[src/rtl/uart_tx_pkg.sv]
// Shared UART TX/RX definitions: framer state encoding and parity-type constants.
package uart_tx_pkg;

    typedef enum logic [2:0] {
        IDLE   = 3'd0,
        START  = 3'd1,
        DATA   = 3'd2,
        PARITY = 3'd3,
        STOP   = 3'd4
    } state_t;

    localparam logic PAR_EVEN = 1'b0;
    localparam logic PAR_ODD  = 1'b1;

endpackage

[src/rtl/uart_tx_frame_ser_parity.sv]
// Parity bit generator shared by the UART TX framer and RX checker; purely combinational.
module uart_parity_calc
    import uart_tx_pkg::*;
#(
    parameter int DATA_WIDTH = 8
) (
    input  logic [DATA_WIDTH-1:0] data_i,
    input  logic                  par_typ_i,
    output logic                  parity_o
);

    assign parity_o = (par_typ_i == PAR_ODD) ? ~^data_i : ^data_i;

endmodule

[src/rtl/uart_tx_frame_ser.sv]
// UART TX framer/serialiser: start, data (LSB/MSB first), optional parity, 1-2 stop bits.
// Start bit appears the cycle after accept; requests while Busy are dropped, not queued.
module uart_tx_frame_ser
    import uart_tx_pkg::*;
#(
    parameter int DATA_WIDTH = 8
) (
    input  logic                  CLK,
    input  logic                  RST,
    input  logic [DATA_WIDTH-1:0] P_DATA,
    input  logic                  Data_Valid,
    input  logic                  PAR_EN,
    input  logic                  PAR_TYP,
    input  logic                  STOP_2,
    input  logic                  MSB_FIRST,
    output logic                  TX_OUT,
    output logic                  Busy,
    output logic                  frame_done
);

    localparam int IDX_W = $clog2(DATA_WIDTH);
    localparam logic [IDX_W-1:0] LAST_IDX = IDX_W'(DATA_WIDTH - 1);

    state_t                state_q, state_d;
    logic [IDX_W-1:0]      idx_q, idx_d;
    logic                  stop_q, stop_d;
    logic [DATA_WIDTH-1:0] data_q, data_d;
    logic                  par_en_q, par_en_d;
    logic                  stop2_q, stop2_d;
    logic                  msb_q, msb_d;
    logic                  par_q, par_d;
    logic                  tx_q, tx_d;
    logic                  busy_q, busy_d;
    logic                  done_q, done_d;

    logic                  par_bit;
    logic [IDX_W-1:0]      nxt_idx;
    logic [IDX_W-1:0]      sel;
    logic                  data_bit;

    uart_parity_calc #(.DATA_WIDTH(DATA_WIDTH)) u_par (
        .data_i    (P_DATA),
        .par_typ_i (PAR_TYP),
        .parity_o  (par_bit)
    );

    // Outputs are registered, so the bit for the *next* cycle is selected here.
    assign nxt_idx  = (state_q == DATA && idx_q != LAST_IDX) ? idx_q + IDX_W'(1) : '0;
    assign sel      = msb_q ? (LAST_IDX - nxt_idx) : nxt_idx;
    assign data_bit = data_q[sel];

    always_comb begin
        state_d  = state_q;
        idx_d    = idx_q;
        stop_d   = stop_q;
        data_d   = data_q;
        par_en_d = par_en_q;
        stop2_d  = stop2_q;
        msb_d    = msb_q;
        par_d    = par_q;
        tx_d     = 1'b1;
        busy_d   = 1'b1;
        done_d   = 1'b0;
        case (state_q)
            IDLE: begin
                busy_d = 1'b0;
                if (Data_Valid) begin
                    state_d  = START;
                    data_d   = P_DATA;
                    par_en_d = PAR_EN;
                    stop2_d  = STOP_2;
                    msb_d    = MSB_FIRST;
                    par_d    = par_bit;
                    idx_d    = '0;
                    tx_d     = 1'b0;
                    busy_d   = 1'b1;
                end
            end
            START: begin
                state_d = DATA;
                idx_d   = '0;
                tx_d    = data_bit;
            end
            DATA: begin
                if (idx_q == LAST_IDX) begin
                    idx_d  = '0;
                    stop_d = 1'b0;
                    if (par_en_q) begin
                        state_d = PARITY;
                        tx_d    = par_q;
                    end else begin
                        state_d = STOP;
                        done_d  = !stop2_q;
                    end
                end else begin
                    idx_d = nxt_idx;
                    tx_d  = data_bit;
                end
            end
            PARITY: begin
                state_d = STOP;
                stop_d  = 1'b0;
                done_d  = !stop2_q;
            end
            STOP: begin
                if (stop2_q && !stop_q) begin
                    stop_d = 1'b1;
                    done_d = 1'b1;
                end else begin
                    state_d = IDLE;
                    stop_d  = 1'b0;
                    busy_d  = 1'b0;
                end
            end
            default: begin
                state_d = IDLE;
                idx_d   = '0;
                stop_d  = 1'b0;
                busy_d  = 1'b0;
            end
        endcase
    end

    always_ff @(posedge CLK or negedge RST) begin
        if (!RST) begin
            state_q  <= IDLE;
            idx_q    <= '0;
            stop_q   <= 1'b0;
            data_q   <= '0;
            par_en_q <= 1'b0;
            stop2_q  <= 1'b0;
            msb_q    <= 1'b0;
            par_q    <= 1'b0;
            tx_q     <= 1'b1;
            busy_q   <= 1'b0;
            done_q   <= 1'b0;
        end else begin
            state_q  <= state_d;
            idx_q    <= idx_d;
            stop_q   <= stop_d;
            data_q   <= data_d;
            par_en_q <= par_en_d;
            stop2_q  <= stop2_d;
            msb_q    <= msb_d;
            par_q    <= par_d;
            tx_q     <= tx_d;
            busy_q   <= busy_d;
            done_q   <= done_d;
        end
    end

    assign TX_OUT     = tx_q;
    assign Busy       = busy_q;
    assign frame_done = done_q;

endmodule

[config.mk]
export PLATFORM = asap7
export DESIGN_NAME = uart_tx_frame_ser
export DESIGN_NICKNAME = d
export VERILOG_FILES = /design/src/rtl/uart_tx_pkg.sv /design/src/rtl/uart_tx_frame_ser_parity.sv /design/src/rtl/uart_tx_frame_ser.sv
export SDC_FILE = /design/constraint.sdc
export NUM_CORES = 1
export LEC_CHECK = 0
export ABC_AREA = 1
export BUFFER_PORTS_ARGS = -buffer_cell BUFx3_ASAP7_75t_R
export CAP_MARGIN = 20
export CORE_MARGIN = 2
export CORE_UTILIZATION = 45
export CORNER = TC
export CTS_BUF_LIST = BUFx8_ASAP7_75t_R BUFx16f_ASAP7_75t_R
export CTS_CLUSTER_SIZE = 30
export DETAILED_ROUTE_END_ITERATION = 16
export MAX_ROUTING_LAYER = M5
export PLACE_DENSITY = 0.66
export SLEW_MARGIN = 20
export SYNTH_ARGS = -nofsm -noshare
export SYNTH_HDL_FRONTEND = slang
export SYNTH_SLANG_ARGS = --single-unit
[constraint.sdc]
# times in ps, capacitances in fF
create_clock -name CLK -period 460 [get_ports CLK]
set_clock_uncertainty 10 [all_clocks]
set_input_delay 138 -clock CLK [delete_from_list [all_inputs] [get_ports CLK]]
set_output_delay 138 -clock CLK [all_outputs]
set_load 2 [all_outputs]
Word level (Yosys, flattened, before mapping)
Cells that the tools add are included.

Output and inout bits: 3. Flip-flop bits (word level): 22. Bits in writable memories: 0. Input bits: 15. Memories: 0. Bits in read-only memories: 0. Latch bits: 0.

Eq/ne operators: 9. Shift operators: 0. Add/sub/neg operators: 2. Magnitude comparators: 1. Reductions and logical operators: 14. Bitwise operators: 2. Divide/modulo/power cells: 0. Multiply operators: 0. Mux-type cells: 25.

Operators with widths (number): 3-bit two-way mux (8); 3-bit one-hot mux with 5 select lines (1); 1-bit one-hot mux with 3 select lines (4); 1-bit two-way mux (10); 3-bit one-hot mux with 3 select lines (1); 8-bit XNOR reduction (1); 8-bit XOR reduction (1); 3-bit by 2-bit == test with 1-bit output (second input constant) (2); 3-bit == test (second input constant) (2); 2-bit AND reduction (3); 3-bit by 4-bit < comparator with 1-bit output (second input constant) (1); 2-bit inequality test (second input constant) (2); 2-bit OR reduction (2); 3-bit by 1-bit adder with 3-bit output (second input constant) (1); 1-bit binary-select mux with 3-bit select (1); 3-bit by 1-bit == test with 1-bit output (second input constant) (1); 3-bit logical NOT (1); 3-bit inequality test (second input constant) (1); 3-bit AND reduction (1); 3-bit OR reduction (1); 3-bit subtractor (first input constant) (1); 1-bit logical AND (2); 1-bit logical NOT (2); 2-bit by 1-bit inequality test with 1-bit output (second input constant) (1); 1-bit NOT (2).

Longest topological paths before layout
Depth after elaboration: 9. Gate-level depth with buffers: 9. Gate-level depth less buffers: 8.

Cells and area by module
Synthesis repeated with hierarchy kept, for this count alone.

Cells, all modules: 156. Area, all modules: 21.243 sq um.

Modules (own cells, without submodules): uart_tx_frame_ser (times used 1, area each 18.502 sq um, cells an instance 133); uart_parity_calc (times used 1, area each 2.741 sq um, cells an instance 23).

Worst setup path before layout
OpenSTA, ideal clock, no wires.

Path kind: input to register. Start point: in P_DATA[1]. End point: reg par_q. Cell stages on the path: 5. Data arrival time: 264.1 ps. Slack: 160.1 ps. Path through: XOR2x2 -> XOR2x2 -> XOR2x2 -> XOR2x2 -> OAI21x1.

Cells in the longest elaborated chain, start to end: 2. Elaborated cells on any way between the ends: 3. Those cells by class: 1 x mux; 2 x reduce/logical.

Ends and longest elaborated chain: start, declared (RTL line uart_tx_frame_ser.sv:10) `input logic [DATA_WIDTH-1:0] P_DATA,`; 8-bit XOR reduction / 8-bit XNOR reduction (equally long branches) (RTL line uart_tx_frame_ser_parity.sv:12) `assign parity_o = (par_typ_i == PAR_ODD) ? ~^data_i : ^data_i;`; 1-bit two-way mux (*) (RTL line uart_tx_frame_ser_parity.sv:12); end signal, assigned (RTL line uart_tx_frame_ser.sv:145) `par_q <= par_d;`; end, declared (RTL line uart_tx_frame_ser.sv:31) `logic par_q, par_d;`.

Mark *: on every way between the ends. The rest lies on a longest branch, timed or not. A chain may end at the register's enable or synchronous reset.

Worst setup path after layout
Start point: reg state_q[1]. End point: reg data_q[4].

Cells in the longest elaborated chain, start to end: 2.

Ends and longest elaborated chain: start, declared (RTL line uart_tx_frame_ser.sv:24) `state_t state_q, state_d;`; start signal, assigned (RTL line uart_tx_frame_ser.sv:138) `state_q <= state_d;`; 3-bit logical NOT (RTL line uart_tx_frame_ser.sv:64) `case (state_q)`; 2-bit AND reduction (no line); end signal, assigned (RTL line uart_tx_frame_ser.sv:141) `data_q <= data_d;`; end, declared (RTL line uart_tx_frame_ser.sv:27) `logic [DATA_WIDTH-1:0] data_q, data_d;`.

No other way between the ends.

==> flow_metrics.tcl <==
set metrics [dict create \
    wl_per_cell_um 1.58 \
    die_h_um 10.7 \
    start_util 0.470 \
    tns_ps 0 \
    cts_resized 0 \
    crit_path_max_incr_delay_ps 96 \
    ys_top_cells_by_count "DFFASRHQNx1, AO21x1, INVx1, AND3x1, XOR2x2" \
    stdcell_area_um2 24.2 \
    area_delta_synth_final_pct 19.6 \
    gp_congestion 0.529 \
    power_mw 0.336 \
    p_leak_nw 15.3 \
    slew_headroom 0.651 \
    seq_area_frac_synth 0.412 \
    cts_root_buffer "BUFx8" \
    maxCapViolations 0 \
    synth_top_flop_cell "DFFASRHQNx1" \
    rrSetupSlack_ps 138 \
    yosysTopAreaCell "DFFASRHQNx1" \
    row_count 24 \
    fmax_mhz 3100 \
    wl_m2_um 142 \
    yosys_warnings 1 \
    cts_setup_buffers 0 \
    hpwl_um 295 \
    final-hold-violation-count 0 \
    avgSynthCellArea_um2 0.142 \
    timing.hold.ws_ps 47.9 \
    drc 0 \
    rsz0062_at_grt "no" \
    viasPerCell 5.78 \
    fin_crit_ps 322 \
    place_area_um2 23.7 \
    cts_sinks 22 \
    dieArea_um2 115 \
    grtUsageTotal 0.0529 \
    clkTransAtPathRegs_ps 16 \
    ant_nets 0 \
    clock_latency_ps 45 \
    final.period_utilization 0.700 \
    setup_viol_count_final 0 \
    ctsHoldBuffers 0 \
    die_x_um 10.7 \
    tightestPinTransition_ps 112 \
    clockBufferDepth 2 \
    drt-total-wl_um 358 \
    io_buffers 17 \
    synth_area_leaders "DFFASRHQNx1, AO21x1, XOR2x2, AND3x1, OAI21x1" \
    grt-ovfl-total 0 \
    core_um2 43.0 \
    grt_max_degree 23 \
    cp_num_buf_inv 0 \
    ys_async_sr_fraction 1.00 \
    antennaDiodeCount 0 \
    io_pins 18 \
    crit_path_cell_trace "AND3x1 -> NAND2x1 -> NAND2x1 -> OA21x2" \
    drt-initial-drc-count 17 \
    drive_above_1_share 0.279 \
    start_kind "flop" \
    yosysMostFrequentCell "DFFASRHQNx1" \
    drt-pass1-iter-count 2 \
    power_density_mw_per_mm2 13900 \
    final_nets 196 \
    yosys.area.top_type_share 0.412 \
    worstPathRequired_ps 479 \
    vdd.ir_drop.worst_mv 2.83 \
    grt_pass1_wl_um 591 \
    netlist_area_um2 20.2 \
    outcome "finished, final reports clean" \
    routed-wl-m3_um 165 \
    hp-class "reg2reg" \
    cp_max_fo 15 \
    path_class "reg2reg" \
    slew_viol_final 0 \
    cts_buffers 3 \
    cts_tree "built" \
    wl_m4_um 45 \
    ys_ff_latch 22 \
    yosysUniqueCellTypes 25 \
    end_kind "flop" \
    cts_max_level 1 \
    crit_family "simple AND/OR/NAND/NOR gates" \
    fillers 244 \
    vias 1311 \
    cp_data_arrival_time_ps 341 \
    critical-path-slowest-cell "DFFASRHQNx1" \
    synthCells 142 \
    path_common_cell "NAND2x1" \
    grt_pass1_vias 1276 \
]
[state kept, by name, indices dropped and copies added (netlist names)]
register    cells
par_q           1
frame_done      1
par_en_q        1
idx_q           3
Busy            1
TX_OUT          1
state_q         3
stop2_q         1
msb_q           1
stop_q          1
data_q          8
[final cells by class]
| class | instances | area, um^2 | area share |
|---|---|---|---|
| clock buffer | 3 | 0.525 | 0.0217 |
| inverter | 23 | 1.14 | 0.0470 |
| multi-input combinational | 92 | 10.3 | 0.427 |
| sequential | 22 | 8.34 | 0.345 |
| tap | 48 | 1.40 | 0.0579 |
| tie | 22 | 0.962 | 0.0398 |
| timing repair buffer | 17 | 1.49 | 0.0615 |
[per-stage QoR]
| stage | std cells | setup slack (ps) | util |
|---|---|---|---|
| 2_1_floorplan | 163 | 160 | - |
| 3_3_place_gp | 224 | 141 | 0.550 |
| 3_5_place_dp | 224 | 137 | 0.550 |
| 4_1_cts | 227 | 142 | 0.562 |
| 5_1_grt | 227 | 125 | 0.562 |
| 6_report | 227 | 138 | 0.562 |
[cell usage in the layout, fill, tap and decap left out, types with 3 or more instances in the layout]
| cell type | count |
|---|---|
| TIEHIx1 | 22 |
| AND2x2 | 3 |
| AOI21x1 | 3 |
| AO32x1 | 3 |
| OA21x2 | 4 |
| NOR2x1 | 7 |
| BUFx3 | 17 |
| INVx1 | 19 |
| AND3x1 | 13 |
| BUFx8 | 3 |
| AO21x1 | 20 |
| NAND2x1 | 9 |
| DFFASRHQNx1 | 22 |
| XOR2x2 | 10 |
| OAI21x1 | 8 |
[worst reg2reg max path, stage delays in order (launching register included)]
cell and delay (ps):
DFFASRHQNx1 96, AND3x1 84, NAND2x1 65, NAND2x1 27, OA21x2 25
[layer usage]
metal  up-vias  track usage  part of all wire
M1         515            -                 -
M2         727       0.0889              0.40
M3          64       0.0750              0.46
M4           5       0.0240              0.13
M5           0       0.0111             0.014
M6           0            -                 0
M7           -            -                 0
[path summary, 6_finish.rpt]
kind | to | depth (start not counted) | from
setup / recovery | data_q[4]$_DFFE_PN0P_ | 4 | state_q[1]$_DFFE_PN0P_
hold / removal | stop_q$_DFFE_PN0P_ | 1 | stop_q$_DFFE_PN0P_
setup reg to reg | data_q[4]$_DFFE_PN0P_ | 4 | state_q[1]$_DFFE_PN0P_
hold reg to reg | stop_q$_DFFE_PN0P_ | 1 | stop_q$_DFFE_PN0P_
max in group asynchronous | TX_OUT$_DFF_PN1_ | 1 | RST
min in group asynchronous | state_q[2]$_DFFE_PN0P_ | 1 | RST
[logic make-up (layout without fill, tap and decap cells)]
group | Yosys count | count (layout) | synth area share
AOI/OAI and AO/OA | 40 | 40 | 0.199
and+or+nand+nor | 40 | 40 | 0.217
xor gates and xnor gates | 12 | 12 | 0.0952
other | 1 | 22 | 0.00216
buffers and inverters | 27 | 43 | 0.0743
DFF | 22 | 22 | 0.412
[power by group]
group,total (mW),internal [mW],leakage [nW],switching [mW]
clock,0.0390,0.0223,0.716,0.0168
sequential,0.111,0.0880,3.65,0.0231
combinational,0.186,0.0840,11.0,0.102
Power figures use the tool's default switching activity.
